<file path="src/rtl/pc_pkg.sv">
// Shared types and defaults for the IF-stage program-counter generator.
package pc_pkg;

  localparam int unsigned XLEN_DEFAULT         = 32;
  localparam logic [31:0] RESET_VECTOR_DEFAULT = 32'h0000_0000;
  localparam logic [31:0] TRAP_VECTOR_DEFAULT  = 32'h0000_0100;

  typedef enum logic [1:0] {
    StBoot = 2'd0,
    StRun  = 2'd1,
    StPend = 2'd2
  } pc_state_e;

  typedef enum logic [1:0] {
    PendNone  = 2'd0,
    PendRedir = 2'd1,
    PendTrap  = 2'd2
  } pend_kind_e;

endpackage

</file>
<file path="src/rtl/pc_generator_if.sv">
// Control/status bundle between the pipeline (master) and the PC generator (slave).
interface pc_generator_if
  import pc_pkg::*;
#(
  parameter int unsigned XLEN = XLEN_DEFAULT
);

  logic            busyWait;
  logic            redirect_valid;
  logic [XLEN-1:0] redirect_target;
  logic            trap_valid;
  logic [XLEN-1:0] PC;
  logic            pc_valid;
  logic [XLEN-1:0] pc_plus_step;
  logic            misalign_err;

  modport master (
    output busyWait, redirect_valid, redirect_target, trap_valid,
    input  PC, pc_valid, pc_plus_step, misalign_err
  );

  modport slave (
    input  busyWait, redirect_valid, redirect_target, trap_valid,
    output PC, pc_valid, pc_plus_step, misalign_err
  );

endinterface

</file>
<file path="src/rtl/pc_pending_slot.sv">
// Holds a redirect or trap that arrived during a memory freeze, with trap-over-redirect
// overwrite priority. A consumed slot can be reloaded on the same edge.
module pc_pending_slot
  import pc_pkg::*;
#(
  parameter int unsigned     XLEN        = XLEN_DEFAULT,
  parameter logic [XLEN-1:0] TRAP_VECTOR = XLEN'(TRAP_VECTOR_DEFAULT)
) (
  input  logic            i_clk,
  input  logic            i_rst,
  input  logic            i_capture_en,
  input  logic            i_consume,
  input  logic            i_trap,
  input  logic            i_redir,
  input  logic [XLEN-1:0] i_target,
  output pend_kind_e      o_kind,
  output logic [XLEN-1:0] o_target,
  output logic            o_redir_accept
);

  pend_kind_e      r_kind;
  pend_kind_e      w_kind_next;
  pend_kind_e      w_base_kind;
  logic [XLEN-1:0] r_target;
  logic [XLEN-1:0] w_target_next;

  // A slot being drained this edge no longer blocks a fresh redirect.
  assign w_base_kind = i_consume ? PendNone : r_kind;

  always_comb begin
    w_kind_next    = w_base_kind;
    w_target_next  = r_target;
    o_redir_accept = 1'b0;
    if (i_capture_en) begin
      if (i_trap) begin
        w_kind_next   = PendTrap;
        w_target_next = TRAP_VECTOR;
      end else if (i_redir && (w_base_kind != PendTrap)) begin
        w_kind_next    = PendRedir;
        w_target_next  = i_target;
        o_redir_accept = 1'b1;
      end
    end
  end

  always_ff @(posedge i_clk) begin
    if (i_rst) begin
      r_kind   <= PendNone;
      r_target <= '0;
    end else begin
      r_kind   <= w_kind_next;
      r_target <= w_target_next;
    end
  end

  assign o_kind   = r_kind;
  assign o_target = r_target;

endmodule

</file>
<file path="src/rtl/pc_generator.sv">
// IF-stage program counter: sequential step, redirect/trap with fixed priority,
// freeze under busyWait with a pending slot for requests seen while frozen.
module pc_generator
  import pc_pkg::*;
#(
  parameter int unsigned     XLEN         = XLEN_DEFAULT,
  parameter logic [XLEN-1:0] RESET_VECTOR = XLEN'(RESET_VECTOR_DEFAULT),
  parameter logic [XLEN-1:0] TRAP_VECTOR  = XLEN'(TRAP_VECTOR_DEFAULT),
  parameter int unsigned     STEP         = 4
) (
  input  logic           CLK,
  input  logic           RESET,
  pc_generator_if.slave  bus
);

  localparam logic [XLEN-1:0] LowMask = XLEN'(STEP - 1);
  localparam logic [XLEN-1:0] StepInc = XLEN'(STEP);

  pc_state_e       r_state;
  pc_state_e       w_state_next;
  logic [XLEN-1:0] r_pc;
  logic [XLEN-1:0] w_pc_next;
  logic            r_pc_valid;
  logic            r_misalign;
  logic            w_misalign_next;
  logic [XLEN-1:0] w_redir_aligned;
  logic            w_req;
  logic            w_capture_en;
  logic            w_consume;
  logic            w_run_redir;
  logic            w_slot_redir_accept;
  pend_kind_e      w_pend_kind;
  logic [XLEN-1:0] w_pend_target;

  assign w_redir_aligned = bus.redirect_target & ~LowMask;
  assign w_req           = bus.trap_valid | bus.redirect_valid;
  assign w_capture_en    = ((r_state == StRun) && bus.busyWait) || (r_state == StPend);
  assign w_consume       = (r_state == StPend) && !bus.busyWait;
  assign w_run_redir     = (r_state == StRun) && !bus.busyWait && !bus.trap_valid &&
                           bus.redirect_valid;
  assign w_misalign_next = (w_run_redir | w_slot_redir_accept) &&
                           ((bus.redirect_target & LowMask) != '0);

  pc_pending_slot #(
    .XLEN        (XLEN),
    .TRAP_VECTOR (TRAP_VECTOR)
  ) u_pending_slot (
    .i_clk          (CLK),
    .i_rst          (RESET),
    .i_capture_en   (w_capture_en),
    .i_consume      (w_consume),
    .i_trap         (bus.trap_valid),
    .i_redir        (bus.redirect_valid),
    .i_target       (w_redir_aligned),
    .o_kind         (w_pend_kind),
    .o_target       (w_pend_target),
    .o_redir_accept (w_slot_redir_accept)
  );

  always_comb begin
    w_state_next = r_state;
    w_pc_next    = r_pc;
    unique case (r_state)
      StBoot: w_state_next = StRun;
      StRun: begin
        if (bus.busyWait) begin
          if (w_req) w_state_next = StPend;
        end else if (bus.trap_valid) begin
          w_pc_next = TRAP_VECTOR;
        end else if (bus.redirect_valid) begin
          w_pc_next = w_redir_aligned;
        end else begin
          w_pc_next = r_pc + StepInc;
        end
      end
      StPend: begin
        // Release: apply the slot; a request on the same edge keeps us here one more cycle.
        if (!bus.busyWait) begin
          if (w_pend_kind != PendNone) w_pc_next = w_pend_target;
          if (!w_req) w_state_next = StRun;
        end
      end
      default: w_state_next = StBoot;
    endcase
  end

  always_ff @(posedge CLK) begin
    if (RESET) begin
      r_state    <= StBoot;
      r_pc       <= RESET_VECTOR;
      r_pc_valid <= 1'b0;
      r_misalign <= 1'b0;
    end else begin
      r_state    <= w_state_next;
      r_pc       <= w_pc_next;
      r_pc_valid <= 1'b1;
      r_misalign <= w_misalign_next;
    end
  end

  assign bus.PC           = r_pc;
  assign bus.pc_valid     = r_pc_valid;
  assign bus.pc_plus_step = r_pc + StepInc;
  assign bus.misalign_err = r_misalign;

endmodule

</file>
<file path="src/flat_wrapper.sv">
// flat-port wrapper written by rule: the top's interface ports become plain ports
module pc_generator_flat import pc_pkg::*;
#(
  parameter int unsigned     XLEN         = XLEN_DEFAULT,
  parameter logic [XLEN-1:0] RESET_VECTOR = XLEN'(RESET_VECTOR_DEFAULT),
  parameter logic [XLEN-1:0] TRAP_VECTOR  = XLEN'(TRAP_VECTOR_DEFAULT),
  parameter int unsigned     STEP         = 4
)
  (CLK, RESET, bus_busyWait, bus_redirect_valid, bus_redirect_target, bus_trap_valid, bus_PC, bus_pc_valid, bus_pc_plus_step, bus_misalign_err);
  pc_generator_if #(.XLEN(XLEN)) bus_i ();
  input  logic CLK;
  input  logic RESET;
  input wire logic [$bits(bus_i.busyWait)-1:0] bus_busyWait;
  input wire logic [$bits(bus_i.redirect_valid)-1:0] bus_redirect_valid;
  input wire logic [$bits(bus_i.redirect_target)-1:0] bus_redirect_target;
  input wire logic [$bits(bus_i.trap_valid)-1:0] bus_trap_valid;
  output wire logic [$bits(bus_i.PC)-1:0] bus_PC;
  output wire logic [$bits(bus_i.pc_valid)-1:0] bus_pc_valid;
  output wire logic [$bits(bus_i.pc_plus_step)-1:0] bus_pc_plus_step;
  output wire logic [$bits(bus_i.misalign_err)-1:0] bus_misalign_err;
  assign bus_i.busyWait = bus_busyWait;
  assign bus_i.redirect_valid = bus_redirect_valid;
  assign bus_i.redirect_target = bus_redirect_target;
  assign bus_i.trap_valid = bus_trap_valid;
  assign bus_PC = bus_i.PC;
  assign bus_pc_valid = bus_i.pc_valid;
  assign bus_pc_plus_step = bus_i.pc_plus_step;
  assign bus_misalign_err = bus_i.misalign_err;
  pc_generator #(.XLEN(XLEN), .RESET_VECTOR(RESET_VECTOR), .TRAP_VECTOR(TRAP_VECTOR), .STEP(STEP)) u_core (.CLK(CLK), .RESET(RESET), .bus(bus_i));
endmodule
</file>
<file path="config.mk">
export PLATFORM = ihp-sg13g2
export DESIGN_NAME = pc_generator_flat
export DESIGN_NICKNAME = d
export VERILOG_FILES = /design/src/rtl/pc_pkg.sv /design/src/rtl/pc_generator_if.sv /design/src/rtl/pc_pending_slot.sv /design/src/rtl/pc_generator.sv /design/src/flat_wrapper.sv
export SDC_FILE = /design/constraint.sdc
export NUM_CORES = 1
export LEC_CHECK = 0
export BUFFER_PORTS_ARGS = -buffer_cell sg13g2_buf_2
export CORE_ASPECT_RATIO = 1.75
export CORE_MARGIN = 20
export CORE_UTILIZATION = 25
export CTS_CLUSTER_SIZE = 5
export DETAILED_ROUTE_END_ITERATION = 10
export PLACE_DENSITY = 0.49
export SLEW_MARGIN = 15
export SYNTH_ARGS = -nofsm -noshare
export SYNTH_HDL_FRONTEND = slang
export SYNTH_SLANG_ARGS = --single-unit
</file>
<file path="constraint.sdc">
create_clock -name CLK -period 1.2 [get_ports CLK]
set_input_delay 0.06 -clock CLK [delete_from_list [all_inputs] [get_ports CLK]]
set_output_delay 0.06 -clock CLK [all_outputs]
set_load 0.02 [all_outputs]
</file>
; ---- After elaboration in Yosys (flattened, before gate mapping)
; Cells that the tools add are included.
[op_classes]
add_sub_neg = 1
n_mul = 0
div = 0
order_cmp = 0
eq_ne = 9
shift = 0
n_mux = 21
bitwise = 2
n_reduce_logical = 18
[ops]
columns = op, n
row1 = two-way mux 32 bit, 7
row2 = case mux 32 bit (2 select lines), 1
row3 = "adder 32 x 3 -> 32 bit, second input constant", 1
row4 = nonzero test 32 bit, 1
row5 = two-way mux 2 bit, 8
row6 = "inequality test 2 bit, second input constant", 6
row7 = AND reduction 4 bit, 2
row8 = logical AND 1 bit, 7
row9 = case mux 2 bit (3 select lines), 1
row10 = nonzero test 2 bit, 3
row11 = two-way mux 1 bit, 4
row12 = "equality test 2 x 1 -> 1 bit, second input constant", 1
row13 = "equality test 2 bit, second input constant", 1
row14 = logical NOT 1 bit, 2
row15 = logical NOT 2 bit, 1
row16 = "inequality test 2 x 1 -> 1 bit, second input constant", 1
row17 = OR 1 bit, 2
row18 = AND reduction 2 bit, 1
row19 = logical OR 1 bit, 1
[word_totals]
regBits = 70
latchBits = 0
mem_bits_rw = 0
mem_bits_ro = 0
in_bits = 37
output_inout_bits = 66
wordCells = 57
memories = 0

; ---- Longest topological paths before layout
; Gate-level depths: netlist (run 1).
[logic_depth]
ltp_word = 10
depth_mapped = 8

; ---- Hierarchy
; From an unflattened synthesis (run 1), not the netlist that was laid out.
[unflattened]
cells_unflattened = 551
area_unflattened_um2 = 8193.8
[modules_own_cells]
columns = mod, n_inst, cells_per_inst, area_each_um2, seq_area_each_um2
row1 = pc_generator, 1, 427, 5602.2, 1763.6
row2 = pc_pending_slot, 1, 124, 2591.6, 1665.6

; ---- Worst setup path before layout (run 1)
; OpenSTA, ideal clock, no wires.
[synth_path]
path_type = register to register
startpoint = reg u_core.r_pc[3] (netlist: u_core.bus.PC[3])
endpoint = reg u_core.r_pc[26] (netlist: u_core.bus.PC[26])
setup_time_ps = 119
arrival_time_ps = 1258
t_required_ps = 1081
setup_slack_ps = -177
path_stages_with_launch = 9
n_path_buf = 3
period_less_slack_ps = 1377
path_cell_list = dfrbpq_1 > buf_2 > nand4_1 > buf_2 > nor4_2 > buf_2 > a21o_1 > nand3_1 > a21o_1
[synth_between]
elab_chain_cells = 5
[synth_lines]
columns = element, line_no
row1 = from (decl), pc_generator.sv:21  ; logic [XLEN-1:0] r_pc;
row2 = from (signal assigned), pc_generator.sv:95  ; r_pc <= w_pc_next;
row3 = adder 32 x 3 -> 32 bit, pc_generator.sv:73  ; w_pc_next = r_pc + StepInc;
row4 = two-way mux 32 bit, pc_generator.sv:70  ; end else if (bus.redirect_valid) begin
row5 = two-way mux 32 bit, pc_generator.sv:68  ; end else if (bus.trap_valid) begin
row6 = two-way mux 32 bit, pc_generator.sv:66  ; if (bus.busyWait) begin
row7 = case mux 32 bit (2 select lines), pc_generator.sv:63  ; unique case (r_state)
; Every way passes these cells. The select of a mux whose other input is x is not followed.
; A chain may end at the register's enable or synchronous reset.

; ---- Final worst setup path (run 1)
[layout_path]
startpoint = reg u_core.r_pc[12] (netlist: u_core.bus.PC[12])
endpoint = out bus_pc_plus_step[24]
[layout_between]
elab_chain_cells = 1
[layout_lines]
columns = element, line_no
row1 = adder 32 x 3 -> 32 bit, pc_generator.sv:103  ; assign bus.pc_plus_step = r_pc + StepInc;
row2 = to (decl), flat_wrapper.sv:19  ; output wire logic [$bits(bus_i.pc_plus_step)-1:0] bus_pc_plus_step;
; Every way passes these cells.

==> results of run 1 <==
-- tightest hold or removal path, delay by kind of cell --
family | cells | cell delay, ps
buffers and inverters | 1 | 80
and+or+nand+nor | 2 | 200
-- flip-flops by register name (all words and copies together), names as in the netlist --
register,flops
u_core.bus.PC,30
u_core.u_pending_slot.o_target,30
u_core.r_state,2
u_core.u_pending_slot.o_kind,2
u_core.bus.misalign_err,1
u_core.bus.pc_valid,1
-- cells by family (layout without fill, tap and decap cells) --
kind of cell / count (synthesis) / count (layout) / synth area share, %
muxes: 8 / 8 / 1.80
AOI/OAI and AO/OA: 155 / 155 / 18.9
xor gates and xnor gates: 25 / 25 / 4.51
DFF: 66 / 66 / 40.1
other: 2 / 70 / 0.180
and+or+nand+nor: 221 / 221 / 25.8
buffers and inverters: 98 / 457 / 8.61
-- power breakdown --
part	internal, mW	switching [mW]
Combinational	0.464	0.523
Clock	2.04	0.901
Sequential	3.09	0.0324
Total	5.59	1.46
-- layout by cell type, fill, tap and decap left out, types with 8 or more instances in the layout --
master / n
nand4_1: 21
nor3_2: 9
nand2_1: 20
dfrbpq_2: 12
nor2_1: 13
buf_2: 132
buf_4: 18
buf_16: 21
buf_1: 168
inv_1: 50
nor4_2: 9
o21ai_1: 50
xnor2_1: 22
dfrbpq_1: 54
mux2_1: 8
a221oi_1: 13
and4_1: 8
nand2_2: 8
a22oi_1: 10
nor3_1: 8
tiehi: 66
buf_8: 35
a21oi_1: 67
dlygate4sd3_1: 33
nand3_1: 84
-- path summary, 6_finish.rpt --
kind / cells after the start / to / start / slack (ps)
worst min-delay path: 3 / u_core.u_pending_slot.o_target[8]$_SDFFE_PP0P_ / bus_redirect_target[8] / 100
worst max-delay path: 10 / bus_pc_plus_step[24] / u_core.bus.PC[12]$_SDFFE_PP0P_ / -380
worst max register to register: 12 / u_core.bus.PC[19]$_SDFFE_PP0P_ / u_core.bus.PC[12]$_SDFFE_PP0P_ / -320
worst min register to register: 2 / u_core.u_pending_slot.o_target[20]$_SDFFE_PP0P_ / u_core.u_pending_slot.o_target[20]$_SDFFE_PP0P_ / 300
-- cell type report --
cell class	count	area [um2]
Sequential cell	66	3260
Fill cell	2081	18300
Clock inverter	14	76.2
Timing Repair Buffer	389	4240
Inverter	36	196
Multi-Input combinational cell	409	4370
Tie cell	70	508
Clock buffer	18	757
-- per-layer routing --
layer   up-vias  GRT usage (%)  part of all wire [%]
Metal1     2878              -                     -
Metal4        0          0.195                   5.3
Metal2     2440           21.1                    57
Metal5        -              0                     0
Metal3      167           10.1                    38
-- through the flow --
stage,util [%],area [um2]
3_3_place_gp,33.3,10600
5_1_grt,42.2,13400
6_report,42.2,13400
2_1_floorplan,-,8690
4_1_cts,40.6,12900
3_5_place_dp,33.3,10600
-- timing repair --
item | 4_1_cts | 5_1_grt
pin swaps | 47 | 65
gates cloned | 0 | 0
resized for setup | 72 | 52
hold buffers | 33 | 0
hold endpoints to repair | 31 | 0
setup buffers | 89 | 37
setup endpoints to repair | 88 | 90
==> impl_metrics.json, run 1 <==
{
  "dieArea_um2": 48700,
  "period_share_pct": 131,
  "cts_tree": "built",
  "drtIter0Drc": 370,
  "crit_path_cell_trace": "buf_1 -> nand4_1 -> nor4_2 -> buf_2 -> buf_2 -> buf_8 -> buf_1 -> a21oi_2 -> or2_1 -> buf_8",
  "core.rowCount": 62,
  "powerDensity_nw_per_um2": 526,
  "antenna_found_initial": 0,
  "die_x_um": 176,
  "io_buffer_count": 98,
  "rsz0062_at_grt": "yes",
  "wl_per_cell_um": 27.2,
  "crit_fanout": 7,
  "slowest_stage": "nand4_1",
  "synth_cell_types": 31,
  "fmax_mhz": 634,
  "synth_cells": 575,
  "startpoint_type": "flop",
  "post-place-cells": 853,
  "place.gp.congestion": 0.521,
  "area_delta_synth_final_pct": 66.3,
  "ys_ff_latch": 66,
  "syn_area_per_cell_um2": 14.0,
  "leakagePower_nw": 1220,
  "slew_headroom_pct": 88.4,
  "tns_ps": -10080,
  "htreeDepth": 4,
  "clk_pin_slew_ps": 30,
  "cts-root-buf": "buf_8",
  "wl_metal4_um": 1450,
  "ios": 103,
  "status": "finished with violations",
  "grt_pass1_vias": 5645,
  "synthTopCellsByArea": "dfrbpq_1 (40%), nand3_1 (9.5%), a21oi_1 (8.3%)",
  "worst-path-buf-inv": 6,
  "fp.coreArea_um2": 31700,
  "drive_gt1_share_pct": 26.0,
  "place_ws_ps": -134,
  "hold_ws_ps": 96.6,
  "violations": "fanout limit, setup timing",
  "hp-class": "input pin to flop",
  "crit_family": "buffers and inverters",
  "die_y_um": 277,
  "grt_max_degree": 17,
  "numCtsBuffers": 17,
  "metal2Wirelength_um": 15500,
  "drv_fanout": 1,
  "start_util_pct": 25.4,
  "seq_area_frac_synth_pct": 40.1,
  "grtUsageTotal_pct": 7.50,
  "critPathMaxStageDelay_ps": 200,
  "hpwl_um": 21500,
  "drc": 0,
  "grt_pass1_wl_um": 40200,
  "num_antenna_cells": 0,
  "synth_warnings": 1,
  "grt.overflow.total": 0,
  "worst_slack_ps": -376,
  "maxCapViolCount": 0,
  "synth_common_cells": "nand3_1 (84), a21oi_1 (74), dfrbpq_1 (66)",
  "finalPower_mw": 7.05,
  "tightest_slew_ps": 292,
  "required_ps": 1140,
  "wl_metal3_um": 10400,
  "synth_ff_type": "dfrbpq_1",
  "crit_type": "flop to primary output",
  "dr.pass1.iters": 4,
  "clock-sinks": 66,
  "vias": 5485,
  "num-nets-final": 1026,
  "netlist_area_um2": 8050,
  "clock_latency_ps": 300,
  "ir_drop_mv": 17.9,
  "clockBufferDepth": 2,
  "fin_skew_ps": 5.90,
  "routed_wl_um": 27300,
  "hold_violations": 0,
  "routed_via_density": 5.47,
  "synth_area_leader_cell": "dfrbpq_1",
  "yosysMostFrequentCell": "nand3_1",
  "tapCellCount": 0,
  "endpoint_kind": "primary output",
  "arrival_ps": 1520,
  "period_needed_ps": 1580,
  "slew_violations": 0,
  "layout.cells.non_filler": 1002,
  "ant_nets": 0,
  "setup_viol": 76,
  "synth.top_cell.area_share_pct": 40.1
}
No activity file was read; power rests on OpenSTA's default activity.
==> run 2, diff against run 1 <==
==> constraint.sdc (replaced) <==
create_clock -name CLK -period 1.2 [get_ports CLK]
set_input_delay 0.18 -clock CLK [delete_from_list [all_inputs] [get_ports CLK]]
set_output_delay 0.18 -clock CLK [all_outputs]
set_load 0.02 [all_outputs]
==> run 2 against run 1 <==
  * Clock power about the same
  * First-iteration DRC count down 19%
  * Via count down 0.77%
  * Non-clock buffer count down 52
  * Combinational power down 7.8%
  * The flow still finishes with violations (fanout limit, setup timing)
  * Highest routed layer unchanged
  * Die area unchanged
  * Clock-buffer cell count unchanged
  * Hold slack worse by 25 ps
==> impl_metrics.json, run 2 (synthesis results as in run 1) <==
{
  "grtUsageTotal_pct": 7.56,
  "hold_violations": 0,
  "most-common-layout-cells": "buf_1 (156), buf_2 (129), nand3_1 (84)",
  "powerDensity_nw_per_um2": 549,
  "r2r_end": "u_core.bus.PC[7]$_SDFFE_PP0P_",
  "core.rowCount": 62,
  "setup_viol": 51,
  "arrival_ps": 1420,
  "num_antenna_cells": 0,
  "leakagePower_nw": 1260,
  "dieArea_um2": 48700,
  "routed_wl_um": 27000,
  "die_x_um": 176,
  "ir_drop_mv": 21.7,
  "busiest_layer": "Metal2",
  "antenna_found_initial": 0,
  "die_y_um": 277,
  "grt.overflow.total": 0,
  "grt_max_degree": 17,
  "drive_gt1_share_pct": 26.2,
  "worst_slack_ps": -396,
  "slew_violations": 0,
  "ios": 103,
  "period_needed_ps": 1600,
  "post-place-cells": 871,
  "worstRegToRegCells": 12,
  "r2r_slack_ps": -180,
  "drc": 0,
  "layout_commonest_cell": "buf_1",
  "power_frac_clock_pct": 42.0,
  "ant_nets": 0,
  "whs_endpoint": "u_core.u_pending_slot.o_target[3]$_SDFFE_PP0P_",
  "clock-sinks": 66,
  "hpwl_um": 21800,
  "place_ws_ps": -231,
  "dr.pass1.iters": 4,
  "power_frac_seq_pct": 44.9,
  "period_share_pct": 133,
  "grt_pass1_vias": 5597,
  "grt_pass1_wl_um": 40300,
  "maxCapViolCount": 0,
  "layout.cells.non_filler": 950,
  "combPwrFrac_pct": 13.1,
  "hp-class": "input pin to flop",
  "area_delta_synth_final_pct": 57.4,
  "clock_latency_ps": 300,
  "wl_per_cell_um": 28.4,
  "htreeDepth": 4,
  "start_util_pct": 25.4,
  "cts-root-buf": "buf_8",
  "cts_tree": "built",
  "grt_use_metal4_pct": 0.473,
  "fin_skew_ps": 6.83,
  "rsz0062_at_grt": "yes",
  "numCtsBuffers": 17,
  "clk_pin_slew_ps": 30,
  "violations": "fanout limit, setup timing",
  "tapCellCount": 0,
  "power.switching_mw": 1.44,
  "drtIter0Drc": 300,
  "worst_r2r_startpoint": "u_core.bus.PC[4]$_SDFFE_PP0P_",
  "worstHoldStart": "bus_redirect_target[3]",
  "grt_util_metal3_pct": 10.2,
  "crit_fanout": 8,
  "crit_type": "flop to primary output",
  "vias": 5443,
  "min_path_cells": 3,
  "routed_via_density": 5.73,
  "required_ps": 1020,
  "clockBufferDepth": 2,
  "metal2_usage_pct": 20.8,
  "num-nets-final": 974,
  "endpoint_kind": "primary output",
  "drv_fanout": 1,
  "place.gp.congestion": 0.525,
  "status": "finished with violations",
  "slew_headroom_pct": 90.8,
  "tightest_slew_ps": 230,
  "fmax_mhz": 627,
  "p_int_mw": 5.52,
  "fp.coreArea_um2": 31700,
  "io_buffer_count": 98,
  "startpoint_type": "flop",
  "p_sw_share_pct": 20.7
}
==> run 2: cell types whose count changed in the layout (fill, tap and decap cells not counted), moves of 3 or more <==
| cell | previous run | this run |
|---|---|---|
| buf_1 | 168 | 156 |
| nand2_1 | 20 | 23 |
| dlygate4sd3_1 | 33 | 0 |
| buf_2 | 132 | 129 |
| buf_4 | 18 | 14 |
| nand2_2 | 8 | 5 |
==> run 2: timing repair <==
| action | in CTS | in global routing |
|---|---|---|
| pin swaps | 40 | 54 |
| setup buffers | 46 | 29 |
| hold endpoints to repair | 0 | 0 |
| endpoints found under the setup margin | 81 | 87 |
| resized for setup | 48 | 48 |
| hold buffers | 0 | 0 |
==> run 2: cell type report <==
type | instances | area (um2)
Sequential cell | 66 | 3260
Fill cell | 2105 | 19000
Tie cell | 70 | 508
Multi-Input combinational cell | 409 | 4330
Clock inverter | 14 | 76.2
Clock buffer | 18 | 757
Timing Repair Buffer | 337 | 3550
Inverter | 36 | 200
==> run 2: power by group through the flow <==
| stage | Clock (mW) | Sequential, mW | Combinational, mW |
|---|---|---|---|
| floorplan | 0 | 3.18 | 0.376 |
| global placement | 0 | 3.14 | 0.815 |
| detailed placement | 0 | 3.15 | 0.816 |
| CTS | 2.97 | 3.12 | 0.863 |
| global route | 3.07 | 3.13 | 0.996 |
| finish | 2.92 | 3.12 | 0.910 |
==> run 2: metal layers <==
layer   vias to the layer above  wire [um]
Metal1                     2776          -
Metal2                     2531      15100
Metal3                      136      10400
Metal4                        0       1530
Metal5                        -          0
==> run 2: worst max-delay path by stage <==
stage / startpoint / to / slack, ps / depth (start not counted)
finish: u_core.bus.PC[12]$_SDFFE_PP0P_ / bus_pc_plus_step[31] / -400 / 7
global route: u_core.bus.PC[5]$_SDFFE_PP0P_ / bus_pc_plus_step[27] / -510 / 6
CTS: u_core.bus.PC[5]$_SDFFE_PP0P_ / bus_pc_plus_step[27] / -460 / 6
detailed placement: u_core.r_state[1]$_SDFFE_PP0P_ / u_core.bus.PC[23]$_SDFFE_PP0P_ / -230 / 7
global placement: u_core.r_state[1]$_SDFFE_PP0P_ / u_core.bus.PC[23]$_SDFFE_PP0P_ / -240 / 7
floorplan: u_core.bus.PC[11]$_SDFFE_PP0P_ / bus_pc_plus_step[19] / -170 / 7
==> run 2: metrics by stage <==
| step | power (mW) | setup TNS (ps) | instance area [um2] | hold slack (ps) | utilization, % |
|---|---|---|---|---|---|
| detailed placement | 3.96 | -5430 | 10900 | 295 | 34.2 |
| CTS | 6.96 | -11190 | 12300 | 42.3 | 38.7 |
| global route | 7.20 | -16780 | 12700 | 51.0 | 40.0 |
| floorplan | 3.55 | -1960 | 8670 | 281 | - |
| global placement | 3.96 | -5160 | 10800 | 293 | 34.2 |
| finish | 6.96 | -10720 | 12700 | 72.0 | 40.0 |
==> run 2: critical path, stage by stage, from the launching register on <==
cell and delay (ps):
dfrbpq_2 190, buf_8 70, nand4_1 160, nor4_2 180, buf_8 130, nand3_1 140, xnor2_1 140, buf_2 110
==> run 3, diff against run 2 <==
--- a/config.mk
+++ b/config.mk
@@ -11,6 +11,7 @@
 export CORE_UTILIZATION = 25
 export CTS_CLUSTER_SIZE = 5
 export DETAILED_ROUTE_END_ITERATION = 10
+export HOLD_SLACK_MARGIN = 0.08
 export PLACE_DENSITY = 0.49
 export SLEW_MARGIN = 15
 export SYNTH_ARGS = -nofsm -noshare
==> run 3 against run 2 <==
  * The run still ends with fanout limit, setup timing unresolved
  * Sequential share of layout area fell by 0.89 points
  * Largest power group unchanged
  * Highest routed layer unchanged
  * Clock-buffer cell count did not move
  * Critical endpoint is now bus_pc_plus_step[12]
  * Maximum frequency fell by 0.41%
  * Largest cell class unchanged
  * Total power rose by 0.86%
  * Critical path depth fell by 1
==> impl_metrics.json, run 3 (synthesis results as in run 1) <==
{
  "status": "finished with violations",
  "violations": "fanout limit, setup timing",
  "required_ps": 1020,
  "leakagePower_nw": 1240,
  "ant_nets": 0,
  "place_ws_ps": -231,
  "ios": 103,
  "crit_type": "flop to primary output",
  "ir_drop_mv": 21.7,
  "clock_latency_ps": 300,
  "clock-sinks": 66,
  "period_share_pct": 134,
  "powerDensity_nw_per_um2": 534,
  "dr.pass1.iters": 4,
  "rsz0062_at_grt": "yes",
  "crit_fanout": 5,
  "worst_slack_ps": -402,
  "tightest_slew_ps": 221,
  "num_antenna_cells": 0,
  "clockBufferDepth": 2,
  "cts_tree": "built",
  "endpoint_kind": "primary output",
  "core.rowCount": 62,
  "grt_pass1_wl_um": 40500,
  "die_x_um": 176,
  "period_needed_ps": 1600,
  "hold_violations": 0,
  "antenna_found_initial": 0,
  "maxCapViolCount": 0,
  "cts-root-buf": "buf_8",
  "crit_path_cell_trace": "and4_2 -> buf_1 -> buf_8 -> nand4_1 -> xnor2_1 -> buf_2",
  "grtUsageTotal_pct": 7.57,
  "routed_wl_um": 27000,
  "most-common-layout-cells": "buf_1 (156), buf_2 (129), nand3_1 (84)",
  "hpwl_um": 21800,
  "grt_pass1_vias": 5683,
  "wl_metal4_um": 1120,
  "layout.cells.non_filler": 978,
  "tapCellCount": 0,
  "wl_metal3_um": 10300,
  "grt.overflow.total": 0,
  "vias": 5483,
  "start_util_pct": 25.4,
  "r2r_slack_ps": -200,
  "critPathMaxStageDelay_ps": 220,
  "grt_max_degree": 17,
  "post-place-cells": 871,
  "area_delta_synth_final_pct": 63.1,
  "fmax_mhz": 624,
  "die_y_um": 277,
  "layout_commonest_cell": "buf_1",
  "numCtsBuffers": 17,
  "fp.coreArea_um2": 31700,
  "hp-class": "input pin to flop",
  "place.gp.congestion": 0.525,
  "slowest_stage": "nand4_1",
  "fin_skew_ps": 6.80,
  "setup_viol": 51,
  "routed_via_density": 5.61,
  "slew_violations": 0,
  "num-nets-final": 1002,
  "wl_per_cell_um": 27.7,
  "htreeDepth": 4,
  "drtIter0Drc": 297,
  "tns_ps": -10960,
  "metal2Wirelength_um": 15600,
  "slew_headroom_pct": 91.2,
  "io_buffer_count": 98,
  "drive_gt1_share_pct": 25.5,
  "clk_pin_slew_ps": 30,
  "drv_fanout": 1,
  "drc": 0,
  "fillers": 2071,
  "startpoint_type": "flop",
  "arrival_ps": 1420,
  "dieArea_um2": 48700
}
## run 3: cell count changes in the layout (fill, tap and decap cells not counted)
cell           previous run  this run
dlygate4sd3_1             0        28
## run 3: report_power, final
group / switching (mW) / total, mW / internal (mW)
clock network: 0.891 / 2.93 / 2.04
registers: 0.0318 / 3.12 / 3.09
logic: 0.526 / 0.965 / 0.439
## run 3: cell type report
type                    instances  area [um2]  area share (%)
clock buffers                  18         757            5.76
clock inverters                14        76.2           0.580
inverters                      36         200            1.52
multi-input cells             409        4330            33.0
flip-flops and latches         66        3260            24.8
tie cells                      70         508            3.87
repair buffers                365        4010            30.5
## run 3: path summary, 6_finish.rpt
check                                                                     from                                               to  cells past startpoint
worst max-delay path                             u_core.bus.PC[5]$_SDFFE_PP0P_                             bus_pc_plus_step[12]                      6
worst min-delay path                                   bus_redirect_target[11]  u_core.u_pending_slot.o_target[11]$_SDFFE_PP0P_                      3
worst max register to register                   u_core.bus.PC[5]$_SDFFE_PP0P_                   u_core.bus.PC[12]$_SDFFE_PP0P_                      8
worst min register to register  u_core.u_pending_slot.o_target[4]$_SDFFE_PP0P_   u_core.u_pending_slot.o_target[4]$_SDFFE_PP0P_                      2
## run 3: metal layers
metal	vias up	track usage, %	part of all wire [%]
Metal1	2839	-	-
Metal2	2523	20.9	58
Metal3	121	10.2	38
Metal4	0	0.473	4.2
Metal5	-	0	0
## run 3: timing repair
item                                    CTS  global route
pin swaps                                40            54
hold buffers                             27             1
endpoints found under the hold margin    26             1
setup buffers                            46            29
resized for setup                        48            48
endpoints found under the setup margin   81            87
## run 3: metrics by stage
| step | hold WS, ps | power, mW | cell area [um2] | utilization (%) |
|---|---|---|---|---|
| after floorplan | 281 | 3.55 | 8670 | - |
| after global placement | 293 | 3.96 | 10800 | 34.2 |
| after detailed placement | 295 | 3.96 | 10900 | 34.2 |
| after CTS | 80.9 | 7.01 | 12700 | 40.1 |
| after global routing | 79.2 | 7.25 | 13100 | 41.4 |
| final | 93.7 | 7.02 | 13100 | 41.4 |
## run 3: critical path: cells and delay by family, from the launching register on
kind	cells	cell delay (ps)
flip-flops	1	190
XOR/XNOR	1	180
buffers and inverters	3	320
AND/OR/NAND/NOR	2	430
